$ cat src/rtl/fmarb_pkg.sv
// Shared types for the fetch/data memory-port arbiter.
package fmarb_pkg;

    typedef enum logic [2:0] {
        StIdle   = 3'd0,
        StIfReq  = 3'd1,
        StIfWait = 3'd2,
        StDReq   = 3'd3,
        StDWait  = 3'd4
    } state_e;

    localparam logic RID_IF = 1'b0;
    localparam logic RID_D  = 1'b1;

endpackage

$ cat src/rtl/fmarb_prio.sv
// Winner select for the shared memory port: data first, unless fetch has been starved
// for STARVE_LIMIT consecutive data wins.
module fmarb_prio
    import fmarb_pkg::*;
#(
    parameter int unsigned STARVE_LIMIT = 4
) (
    input  logic clk,
    input  logic rst_n,
    input  logic if_req,
    input  logic d_req,
    input  logic take,
    output logic winner
);

    localparam int unsigned CW = $clog2(STARVE_LIMIT + 1);
    localparam logic [CW-1:0] LIMIT = CW'(STARVE_LIMIT);

    logic [CW-1:0] streak_q, streak_d;

    always_comb begin
        winner = (d_req && !(if_req && streak_q == LIMIT)) ? RID_D : RID_IF;
    end

    // Streak only grows while a fetch is actually waiting behind the data win.
    always_comb begin
        streak_d = streak_q;
        if (take) begin
            if (winner == RID_IF) begin
                streak_d = '0;
            end else if (if_req && streak_q != LIMIT) begin
                streak_d = streak_q + 1'b1;
            end
        end
    end

    always_ff @(posedge clk or negedge rst_n) begin
        if (!rst_n) begin
            streak_q <= '0;
        end else begin
            streak_q <= streak_d;
        end
    end

endmodule

$ cat src/rtl/fetch_mem_arbiter.sv
// Shares one memory port between instruction fetch and the load/store unit, one access
// in flight at a time, discarding fetch responses cancelled by a branch flush.
module fetch_mem_arbiter
    import fmarb_pkg::*;
#(
    parameter int unsigned AW           = 32,
    parameter int unsigned DW           = 32,
    parameter int unsigned STARVE_LIMIT = 4
) (
    input  logic          clk,
    input  logic          rst_n,
    input  logic          if_req,
    input  logic [AW-1:0] if_addr,
    input  logic          if_flush,
    output logic          if_gnt,
    output logic          if_rvalid,
    output logic [DW-1:0] if_rdata,
    output logic          if_stall,
    input  logic          d_req,
    input  logic          d_we,
    input  logic [AW-1:0] d_addr,
    input  logic [DW-1:0] d_wdata,
    output logic          d_gnt,
    output logic          d_rvalid,
    output logic [DW-1:0] d_rdata,
    output logic          mem_req,
    output logic          mem_we,
    output logic [AW-1:0] mem_addr,
    output logic [DW-1:0] mem_wdata,
    input  logic          mem_gnt,
    input  logic          mem_rvalid,
    input  logic [DW-1:0] mem_rdata
);

    state_e        state_q, state_d;
    logic [AW-1:0] addr_q, addr_d;
    logic [DW-1:0] wdata_q, wdata_d;
    logic          we_q, we_d;
    logic          drop_q, drop_d;
    logic          if_req_eff;
    logic          take;
    logic          winner;

    // A flushing fetch is not a candidate for the port this cycle.
    assign if_req_eff = if_req & ~if_flush;

    fmarb_prio #(
        .STARVE_LIMIT(STARVE_LIMIT)
    ) u_prio (
        .clk   (clk),
        .rst_n (rst_n),
        .if_req(if_req_eff),
        .d_req (d_req),
        .take  (take),
        .winner(winner)
    );

    always_comb begin
        state_d   = state_q;
        addr_d    = addr_q;
        wdata_d   = wdata_q;
        we_d      = we_q;
        drop_d    = drop_q;
        take      = 1'b0;
        if_gnt    = 1'b0;
        d_gnt     = 1'b0;
        if_rvalid = 1'b0;
        if_rdata  = '0;
        d_rvalid  = 1'b0;
        d_rdata   = '0;
        mem_req   = 1'b0;

        unique case (state_q)
            StIdle: begin
                if (if_req_eff || d_req) begin
                    take = 1'b1;
                    if (winner == RID_D) begin
                        d_gnt   = 1'b1;
                        addr_d  = d_addr;
                        we_d    = d_we;
                        wdata_d = d_wdata;
                        state_d = StDReq;
                    end else begin
                        if_gnt  = 1'b1;
                        addr_d  = if_addr;
                        we_d    = 1'b0;
                        wdata_d = '0;
                        state_d = StIfReq;
                    end
                end
            end
            StIfReq: begin
                mem_req = 1'b1;
                if (mem_gnt) begin
                    state_d = StIfWait;
                    if (if_flush) drop_d = 1'b1;
                end else if (if_flush) begin
                    state_d = StIdle;
                end
            end
            StIfWait: begin
                if (mem_rvalid) begin
                    if (!drop_q && !if_flush) begin
                        if_rvalid = 1'b1;
                        if_rdata  = mem_rdata;
                    end
                    state_d = StIdle;
                end else if (if_flush) begin
                    drop_d = 1'b1;
                end
            end
            StDReq: begin
                mem_req = 1'b1;
                if (mem_gnt) state_d = StDWait;
            end
            StDWait: begin
                if (mem_rvalid) begin
                    d_rvalid = 1'b1;
                    d_rdata  = we_q ? '0 : mem_rdata;
                    state_d  = StIdle;
                end
            end
            default: state_d = StIdle;
        endcase

        if (state_d == StIdle) drop_d = 1'b0;

        // Grants are combinational from the inputs; keep them quiet while reset is held.
        if (!rst_n) begin
            take   = 1'b0;
            if_gnt = 1'b0;
            d_gnt  = 1'b0;
        end
    end

    assign if_stall  = if_req & ~if_rvalid & rst_n;
    assign mem_we    = we_q;
    assign mem_addr  = addr_q;
    assign mem_wdata = wdata_q;

    always_ff @(posedge clk or negedge rst_n) begin
        if (!rst_n) begin
            state_q <= StIdle;
            addr_q  <= '0;
            wdata_q <= '0;
            we_q    <= 1'b0;
            drop_q  <= 1'b0;
        end else begin
            state_q <= state_d;
            addr_q  <= addr_d;
            wdata_q <= wdata_d;
            we_q    <= we_d;
            drop_q  <= drop_d;
        end
    end

endmodule

$ cat config.mk
export PLATFORM = asap7
export DESIGN_NAME = fetch_mem_arbiter
export DESIGN_NICKNAME = d
export VERILOG_FILES = /design/src/rtl/fmarb_pkg.sv /design/src/rtl/fmarb_prio.sv /design/src/rtl/fetch_mem_arbiter.sv
export SDC_FILE = /design/constraint.sdc
export NUM_CORES = 1
export LEC_CHECK = 0
export BUFFER_PORTS_ARGS = -buffer_cell BUFx2_ASAP7_75t_R
export CAP_MARGIN = 10
export CELL_PAD_IN_SITES_DETAIL_PLACEMENT = 1
export CELL_PAD_IN_SITES_GLOBAL_PLACEMENT = 2
export CORE_UTILIZATION = 28
export CORNER = TC
export DETAILED_ROUTE_END_ITERATION = 10
export PLACE_DENSITY = 0.94
export SLEW_MARGIN = 5
export SYNTH_ARGS = -nofsm -noshare
export SYNTH_HDL_FRONTEND = slang
export SYNTH_SLANG_ARGS = --single-unit
$ cat constraint.sdc
# times in ps, capacitances in fF
create_clock -name clk -period 600 [get_ports clk]
set_clock_uncertainty 5 [all_clocks]
set_input_delay 30 -clock clk [delete_from_list [all_inputs] [get_ports clk]]
set_output_delay 30 -clock clk [all_outputs]
set_load 5 [all_outputs]
; ---- Word-level counts from Yosys, hierarchy flattened
; Cells that the tools add are included.
[word_totals]
word_cells = 78
register_bits = 72
inputBits = 136
output_inout_bits = 135
[op_classes]
n_reduce_logical = 16
eq_ne = 9
mux = 41
n_addsub = 1
n_bitwise = 5
[op_table]
columns = op, n
row1 = 2-to-1 mux 32 bit, 8
row2 = 2-to-1 mux 1 bit, 23
row3 = 2-to-1 mux 3 bit, 7
row4 = one-hot mux 3 bit (4 select lines), 1
row5 = inequality test 3 bit (second input constant), 3
row6 = == test 3 x 2 -> 1 bit (second input constant), 2
row7 = == test 3 bit (second input constant), 2
row8 = zero test 3 bit, 2
row9 = logical AND 1 bit, 4
row10 = AND reduction 2 bit, 2
row11 = OR reduction 2 bit, 2
row12 = adder 3 x 1 -> 3 bit (second input constant), 1
row13 = bitwise AND 1 bit, 3
row14 = == test 3 x 1 -> 1 bit (second input constant), 1
row15 = zero test 1 bit, 3
row16 = AND reduction 3 bit, 1
row17 = nonzero test 3 bit, 1
row18 = 2-to-1 mux 2 bit, 1
row19 = inequality test 2 bit (second input constant), 1
row20 = inverter 1 bit, 2
row21 = one-hot mux 1 bit (2 select lines), 1
row22 = logical OR 1 bit, 1

; ---- Logic depth before layout (Yosys ltp)
; Gate-level depths: netlist (run 1).
[logic_depth]
ltp_word = 12
ltp_mapped = 7
depth_no_buf = 5

; ---- By module
; Synthesis (run 1) repeated with hierarchy kept, for this count alone.
[hier_totals]
cells_unflattened = 488
area_unflattened_um2 = 61.105
[by_module_without_submodules]
columns = mod, cells_per_inst, seq_area_each_um2, area_per_inst_um2, instances
row1 = fetch_mem_arbiter, 462, 26.157, 57.853, 1
row2 = fmarb_prio, 26, 1.137, 3.251, 1

; ---- Worst setup path after synthesis (run 1)
; Ideal clock, no wire load.
[synth_timing]
kind = register to output
startpoint = reg u_prio.streak_q[0]
endpoint = out if_gnt
path_buffers = 2
required_ps = 565.0
arrival_time_ps = 243.2
path_slack_ps = 321.8
stages_incl_launch_ff = 7
cell_sequence = DFFASRHQNx1 -> INVx3 -> OR5x1 -> BUFx6f -> NAND2x2 -> BUFx2 -> AND3x1
[synth_between]
elab_chain_len = 9
[synth_rtl]
columns = item, line_no
row1 = "start, declared", fmarb_prio.sv:19  ; logic [CW-1:0] streak_q, streak_d;
row2 = "start signal, assigned", fmarb_prio.sv:41  ; streak_q <= streak_d;
row3 = == test 3 bit, fmarb_prio.sv:22  ; winner = (d_req && !(if_req && streak_q == LIMIT)) ? RID_D : RID_IF;
row4 = logical AND 1 bit, fmarb_prio.sv:22
row5 = zero test 1 bit, fmarb_prio.sv:22
row6 = logical AND 1 bit, fmarb_prio.sv:22
row7 = 2-to-1 mux 1 bit, fmarb_prio.sv:22
row8 = 2-to-1 mux 1 bit, fetch_mem_arbiter.sv:77  ; if (winner == RID_D) begin
row9 = 2-to-1 mux 1 bit, fetch_mem_arbiter.sv:75  ; if (if_req_eff || d_req) begin
row10 = 2-to-1 mux 1 bit, fetch_mem_arbiter.sv:73  ; unique case (state_q)
row11 = 2-to-1 mux 1 bit, fetch_mem_arbiter.sv:129  ; if (!rst_n) begin
row12 = "end, declared", fetch_mem_arbiter.sv:15  ; output logic if_gnt,
; Every way passes these cells.

; ---- Worst setup path in the final report (run 1)
; Ends and elaborated chain as after synthesis.

==> results of run 1 <==
==> power by group through the flow <==
stage / clock, mW / combinational (mW) / sequential [mW]
2_1_floorplan: 0 / 0.340 / 0.258
3_3_place_gp: 0 / 0.436 / 0.267
3_5_place_dp: 0 / 0.438 / 0.268
4_1_cts: 0.0965 / 0.447 / 0.264
5_1_grt: 0.101 / 0.466 / 0.268
6_report: 0.0932 / 0.447 / 0.264
==> registers in the layout, summed over array words and instances, names as in the netlist <==
signal           flops
drop_q               1
mem_addr            32
mem_wdata           32
mem_we               1
state_q              3
u_prio.streak_q      3
==> per-stage QoR <==
step,hold WS [ps],setup slack [ps],power [mW]
3_3_place_gp,43.8,242,0.703
2_1_floorplan,3.84,322,0.597
5_1_grt,0.603,133,0.835
4_1_cts,1.42,159,0.807
6_report,5.10,152,0.804
3_5_place_dp,42.8,236,0.706
==> worst max path at each step <==
| stage | slack (ps) | startpoint | endpoint |
|---|---|---|---|
| after detailed placement | 236 | u_prio.streak_q[0] | if_gnt |
| after global routing | 133 | u_prio.streak_q[0] | if_gnt |
| final | 152 | u_prio.streak_q[0] | if_gnt |
| after floorplan | 322 | u_prio.streak_q[0] | if_gnt |
| after CTS | 159 | u_prio.streak_q[0] | if_gnt |
| after global placement | 242 | u_prio.streak_q[0] | if_gnt |
==> critical path: stages, from the launching register on <==
cell,delay (ps)
DFFASRHQNx1,72
INVx3,18
OR5x1,40
BUFx3,40
NAND2x2,82
AND3x1,45
BUFx2,30
==> synthesized netlist by cell type, drive strengths merged <==
master / number / area share
AND2: 36 / 0.053
AND3: 104 / 0.15
AND4: 6 / 0.010
AO21: 68 / 0.098
AO221: 1 / 0.0024
AOI21: 3 / 0.0058
BUF: 38 / 0.049
DFFASRHQN: 72 / 0.45
INV: 79 / 0.057
NAND2: 35 / 0.051
NAND3: 1 / 0.0026
NOR2: 1 / 0.0014
OA21: 33 / 0.055
OA211: 1 / 0.0019
OA22: 1 / 0.0024
OAI21: 3 / 0.0058
OR3: 1 / 0.0014
OR5: 1 / 0.0019
TIEHI: 1 / 0.00072
==> layout make-up <==
type / instances / area [sq um]
Sequential cell: 72 / 27.3
Tie cell: 72 / 3.15
Clock buffer: 10 / 1.09
Inverter: 79 / 3.48
Fill cell: 1519 / 124
Timing Repair Buffer: 342 / 25.0
Clock inverter: 6 / 0.525
Multi-Input combinational cell: 295 / 26.9
Tap cell: 108 / 3.15
==> routing by layer <==
metal  global-route usage  part of all wire  up-vias
M4                 0.0490              0.13      107
M6                      0                 0        0
M1                      -                 -     2275
M2                  0.189              0.38     3091
M5                 0.0233             0.037        0
M7                      0                 0        -
M3                  0.165              0.45      408
==> cell families (layout without fill, tap and decap cells) <==
kind of cell           after synthesis  in the layout  synth area share
DFF                                 72             72             0.450
AOI/OAI and AO/OA                  110            110             0.172
and+or+nand+nor                    185            185             0.272
other                                1             72          0.000720
buffers and inverters              117            437             0.106
==> impl_metrics.json, run 1 <==
{
  "drt-initial-drc-count": 145,
  "fmax_mhz": 2230,
  "synth_area_sq_um": 60.7,
  "worstHoldStart": "mem_gnt",
  "io_pins": 271,
  "stdcell_area_sq_um": 90.6,
  "grt_overflow": 0,
  "crit_type": "reg2out",
  "clock_path_buffers": 2,
  "dr_wl_m4_um": 256,
  "required_ps": 565,
  "track_usage": 0.0866,
  "syn_area_per_cell_sq_um": 0.125,
  "drv_cap": 0,
  "seqPwrFrac": 0.328,
  "wl_m3_um": 903,
  "root_buffer": "BUFx4",
  "routabilityCongestion": 0.545,
  "clk_latency_ps": 64,
  "clkPwrFrac": 0.116,
  "violations": "slew limit",
  "cts-buffers-inserted": 9,
  "rows": 54,
  "die_area_sq_um": 280,
  "holdPathEnd": "state_q[2]",
  "grt_max_degree": 101,
  "path_clk_slew_ps": 25,
  "irDropWorstVdd_v": 0.00333,
  "yosysUniqueCellTypes": 24,
  "startpoint_type": "register",
  "core_area_sq_um": 214,
  "finalSetupViolCount": 0,
  "postCtsSetupBuffers": 0,
  "r2r_cells": 5,
  "die_y_um": 16.7,
  "r2r_slack_ps": 220,
  "holdPathStages": 4,
  "routed_via_density": 5.98,
  "netSwitchingPower_uw": 362,
  "clkSinkCount": 72,
  "htreeDepth": 3,
  "place_inst": 899,
  "tritoncts": "done",
  "antenna_cells": 0,
  "grt_pass1_wl_um": 3100,
  "finalMaxSlewViolations": 23,
  "drive_gt1_frac": 0.492,
  "routedLengthm2_um": 772,
  "hold_buffers": 69,
  "p_leak_nw": 70.5,
  "ctsResizeCount": 0,
  "power_per_cell_area_mw_per_mm2": 8870,
  "swShare": 0.451,
  "status": "finished, violations left",
  "syn_to_final_growth_pct": 49.3,
  "numPortBuffers": 270,
  "path_max_fanout": 34,
  "firstDrtPassIters": 4,
  "yosysSeqAreaShare": 0.450,
  "period_needed_ps": 448,
  "finish.utilization": 0.423,
  "fin_cells": 984,
  "syn_inst": 485,
  "final_common_cell": "BUFx2",
  "period_share": 0.747,
  "nets": 1007,
  "rsz0062_at_grt": "false",
  "drc_errors": 0,
  "worstMarginPinSlew_ps": 340,
  "vias": 5881,
  "die_w_um": 16.7,
  "hold_viol_final": 0,
  "ys_seq_elements": 72,
  "internal_power_uw": 441,
  "hpwl_um": 1420,
  "final_cell_mix": "BUFx2 (339), AND3x1 (104), INVx1 (78)",
  "ys_warn_count": 1,
  "r2r-end": "mem_addr[26]",
  "r2r_start": "state_q[0]",
  "worstPathArrival_ps": 413,
  "comb_power_share": 0.556,
  "initial_core_util": 0.283,
  "antenna_left": 0,
  "wl_um": 2010,
  "grt_pass1_vias": 5796,
  "worstHoldPathType": "in2reg",
  "worst_setup_path_end_kind": "primary output",
  "dpl-instance-area_sq_um": 84.0,
  "setup_tns_ps": 0,
  "wire_per_inst_um": 2.04,
  "max-slew-margin-rel": -0.0629
}
(Power assumes the default switching activity.)
==> run 2: changes to the inputs <==
CORE_UTILIZATION = 26   (was 28)
PLACE_DENSITY = 0.89   (was 0.94)
clock period = 440 ps   (was 600 ps; I/O delays follow)
==> run 2 against run 1 <==
  * The flow now finishes without violations
  * Core utilization fell by 1.5 points
  * Non-clock buffer count increased by 41
  * Wire length hardly changed
  * Sequential power is 35% higher
  * Combinational power increased by 39%
  * Register-to-register slack lost 140 ps
  * First-iteration DRC count is 14% lower
  * Total power up 39%
  * Die area is 6.8% higher
  * Final cell count is 4.6% higher
  * Hold slack got worse by 1.3 ps
  * Clock-buffer cell count increased by 1
==> impl_metrics.json, run 2 (synthesized netlist as in run 1, its figures left out) <==
{
  "status": "completed",
  "clkSinkCount": 72,
  "period_needed_ps": 378,
  "swShare": 0.445,
  "wl_m3_um": 887,
  "setup_tns_ps": 0,
  "htreeDepth": 3,
  "fmax_mhz": 2650,
  "clk_latency_ps": 63,
  "max-slew-margin-rel": 0.0630,
  "period_share": 0.858,
  "worstMarginPinSlew_ps": 300,
  "power_per_cell_area_mw_per_mm2": 11800,
  "syn_to_final_growth_pct": 54.8,
  "wl_um": 2010,
  "totalPowerFinal_mw": 1.11,
  "grt_max_degree": 101,
  "required_ps": 413,
  "worst_setup_path_end_kind": "primary output",
  "irDropWorstVdd_v": 0.00321,
  "drt-initial-drc-count": 124,
  "path_max_fanout": 34,
  "firstDrtPassIters": 3,
  "postCtsSetupBuffers": 0,
  "dr_wl_m4_um": 237,
  "dpl-instance-area_sq_um": 84.3,
  "drv_cap": 0,
  "grt_pass1_wl_um": 3090,
  "initial_core_util": 0.264,
  "clkPwrFrac": 0.123,
  "cts-buffers-inserted": 9,
  "holdWs_ps": 3.77,
  "routedLengthm2_um": 791,
  "finalMaxSlewViolations": 0,
  "root_buffer": "BUFx4",
  "final_cell_mix": "BUFx2 (378), AND3x1 (104), INVx1 (78)",
  "wire_per_inst_um": 1.95,
  "track_usage": 0.0799,
  "hpwl_um": 1410,
  "grt_overflow": 0,
  "vias": 6000,
  "hold_buffers": 104,
  "clock_path_buffers": 2,
  "final_common_cell": "BUFx2",
  "finish.utilization": 0.408,
  "hold_viol_final": 0,
  "worstPathArrival_ps": 351,
  "finalSetupViolCount": 0,
  "place_ws_ps": 132,
  "path_clk_slew_ps": 25,
  "comb_power_share": 0.557,
  "die_y_um": 17.3,
  "routabilityCongestion": 0.545,
  "grt_pass1_vias": 5923,
  "netSwitchingPower_uw": 495,
  "fin_cells": 1029,
  "routed_via_density": 5.83,
  "antenna_cells": 0,
  "tritoncts": "done",
  "stdcell_area_sq_um": 94.0,
  "drive_gt1_frac": 0.515,
  "internal_power_uw": 618,
  "seqPwrFrac": 0.320,
  "ctsResizeCount": 0,
  "worst_slack_ps": 62.3,
  "io_pins": 271,
  "nets": 1048,
  "die_area_sq_um": 299,
  "worstHoldPathType": "in2reg",
  "rows": 56,
  "startpoint_type": "register",
  "numPortBuffers": 270,
  "drc_errors": 0,
  "p_leak_nw": 74.0,
  "antenna_left": 0,
  "core_area_sq_um": 230,
  "die_w_um": 17.3,
  "rsz0062_at_grt": "false",
  "place_inst": 905,
  "crit_type": "reg2out"
}
run 2: changes by cell type in the layout (fill, tap and decap cells not counted), moves of 2 or more:
cell and change:
BUFx2 +39, BUFx10 +2, INVx3 -2, INVx4 +2
run 2: final cells by class:
| class | instances | area (sq um) |
|---|---|---|
| repair buffers | 383 | 28.1 |
| well taps | 112 | 3.27 |
| tie cells | 72 | 3.15 |
| fillers | 1601 | 136 |
| multi-input cells | 295 | 26.9 |
| clock inverters | 5 | 0.452 |
| clock buffers | 11 | 1.33 |
| flip-flops and latches | 72 | 27.3 |
| inverters | 79 | 3.48 |
run 2: layer usage:
metal,track usage,vias to the layer above,part of all wire
M1,-,2357,-
M2,0.176,3144,0.39
M3,0.152,385,0.44
M4,0.0414,112,0.12
M5,0.0248,2,0.045
M6,0,0,0
M7,0,-,0
run 2: critical path: stages, from the launching register on:
cell and delay (ps):
DFFASRHQNx1 71, INVx3 18, OR5x1 57, NAND2x2 64, AND3x1 42, BUFx2 28
run 2: final timing paths:
kind	slack (ps)	to	depth (start not counted)	start
max	62	if_gnt	5	u_prio.streak_q[0]
min	4	mem_addr[0]	4	d_addr[0]
max reg2reg	84	mem_addr[28]	5	state_q[0]
min reg2reg	64	mem_wdata[1]	2	mem_wdata[1]
max in group asynchronous	370	mem_addr[26]	4	rst_n
min in group asynchronous	15	mem_wdata[2]	4	rst_n
run 2: power groups by stage:
| stage | logic [mW] | clock network [mW] | registers [mW] |
|---|---|---|---|
| after floorplan | 0.463 | 0 | 0.351 |
| after global placement | 0.598 | 0 | 0.361 |
| after detailed placement | 0.601 | 0 | 0.361 |
| after CTS | 0.620 | 0.141 | 0.356 |
| after global routing | 0.645 | 0.146 | 0.362 |
| final | 0.621 | 0.137 | 0.356 |
==> run 3: changes to the inputs <==
CORE_UTILIZATION = 28   (was 26)
PLACE_DENSITY = 0.94   (was 0.89)
clock period = 485 ps   (was 440 ps; I/O delays follow)
==> run 3 against run 2 <==
  * Non-clock buffer count shrank 13
  * Total power decreased by 11%
  * Via count up 0.77%
  * Core utilization is 2.4 points higher
  * Register-to-register slack improved by 65 ps
  * Hold slack worse by 0.96 ps
  * Sequential power shrank 8.1%
  * Combinational power down 11%
  * Largest cell class is now sequential cells
  * Largest power group unchanged
==> impl_metrics.json, run 3 (synthesized netlist as in run 1, its figures left out) <==
{
  "globalRoute.busiestLayer": "M2",
  "worstPathArrival_ps": 373,
  "r2r_cells": 5,
  "core_area_sq_um": 214,
  "crit_slowest_cell": "AND3x1",
  "grt_pass1_wl_um": 3140,
  "grt_max_degree": 57,
  "die_y_um": 16.7,
  "path_cells": "AND4x1 -> AND3x1 -> AND2x2 -> BUFx2",
  "crit_buf_inv": 1,
  "path_max_fanout": 34,
  "antenna_cells": 0,
  "worstHoldPathType": "in2reg",
  "routabilityCongestion": 0.540,
  "htreeDepth": 3,
  "power_per_cell_area_mw_per_mm2": 10700,
  "antenna_left": 0,
  "final_cell_mix": "BUFx2 (366), AND3x1 (104), INVx1 (78)",
  "fmax_mhz": 2490,
  "root_buffer": "BUFx4",
  "final_common_cell": "BUFx2",
  "path_clk_slew_ps": 23,
  "vias": 6046,
  "use_m2": 0.187,
  "drc_errors": 0,
  "dpl-instance-area_sq_um": 84.2,
  "p_leak_nw": 72.5,
  "regArea_sq_um": 27.3,
  "status": "completed",
  "place_ws_ps": 153,
  "n_fill_cell": 1544,
  "worst_slack_ps": 83.0,
  "crit_type": "reg2out",
  "track_usage": 0.0871,
  "period_share": 0.829,
  "clk_latency_ps": 63,
  "stdcell_area_sq_um": 92.6,
  "worst_setup_path_end_kind": "primary output",
  "firstDrtPassIters": 3,
  "period_needed_ps": 402,
  "setup_tns_ps": 0,
  "drv_cap": 0,
  "grt_overflow": 0,
  "m4_usage": 0.0447,
  "multiInputGateArea_sq_um": 26.9,
  "grt_pass1_vias": 6030,
  "wl_um": 2060,
  "cts-buffers-inserted": 9,
  "postCtsSetupBuffers": 0,
  "nets": 1035,
  "initial_core_util": 0.283,
  "syn_to_final_growth_pct": 52.6,
  "use_m3": 0.168,
  "required_ps": 456,
  "path_delay_family": "simple AND/OR/NAND/NOR gates",
  "max-slew-margin-rel": 0.297,
  "fin_cells": 1011,
  "totalPowerFinal_uw": 995,
  "rsz0062_at_grt": "false",
  "holdPathStages": 4,
  "finalMaxSlewViolations": 0,
  "clock_path_buffers": 2,
  "routed_via_density": 5.98,
  "place_inst": 901,
  "wire_per_inst_um": 2.03,
  "tritoncts": "done",
  "worstMarginPinSlew_ps": 225,
  "startpoint_type": "register",
  "hold_viol_final": 0,
  "cpPeakStageDelay_ps": 109,
  "irDropWorstVdd_v": 0.00234,
  "die_w_um": 16.7,
  "drt-initial-drc-count": 160,
  "drive_gt1_frac": 0.507,
  "finalSetupViolCount": 0,
  "clkSinkCount": 72,
  "io_pins": 271,
  "hpwl_um": 1450,
  "numPortBuffers": 270,
  "die_area_sq_um": 280,
  "rows": 54,
  "path_depth": 4
}
-- run 3: changes by cell type in the layout (fill, tap and decap cells not counted) --
cell,change
BUFx10,-1
BUFx2,-12
BUFx3,+1
BUFx6f,-1
INVx4,-1
INVx5,+1
INVx6,-1
-- run 3: worst paths after layout --
kind	startpoint	to	slack, ps
max in group asynchronous	rst_n	mem_addr[6]	407
max reg2reg	state_q[0]	mem_addr[26]	149
min reg2reg	mem_wdata[16]	mem_wdata[16]	64
max	state_q[2]	if_rdata[8]	83
min in group asynchronous	rst_n	mem_wdata[3]	10
min	d_wdata[4]	mem_wdata[4]	3
-- run 3: report_power, final --
part	internal (mW)	total (mW)	leakage, nW	switching [mW]
Combinational	0.226	0.554	58.3	0.328
Sequential	0.273	0.327	12.4	0.0541
Clock	0.0481	0.114	1.86	0.0655
Total	0.548	0.995	72.5	0.447
-- run 3: final cells by class --
class,count,share of cell area
clock buffer,11,0.0129
tap,108,0.0340
clock inverter,4,0.00378
timing repair buffer,370,0.293
inverter,79,0.0376
sequential,72,0.295
multi-input combinational,295,0.291
tie,72,0.0340
-- run 3: what timing repair did --
item | in CTS | in global routing
hold endpoints to repair | 89 | 9
hold buffers | 86 | 9
resized for setup | 0 | 0
setup endpoints to repair | 0 | 0
-- run 3: through the flow --
stage	hold slack [ps]	utilization
final	2.82	0.433
after global routing	0.315	0.433
after CTS	0.0317	0.430
after detailed placement	40.7	0.393
after global placement	40.3	0.393
after floorplan	-1.91	-
-- run 3: worst register-to-register path, delay by kind of cell (launching register included) --
family	cells	stage delay (ps)
compound gates	2	75
flops	1	81
buf+inv	1	52
simple gates	2	106
-- run 3: per-layer routing --
layer	wire length, um	vias up
M7	0	-
M1	-	2330
M4	249	120
M5	98	0
M3	931	414
M6	0	0
M2	778	3182
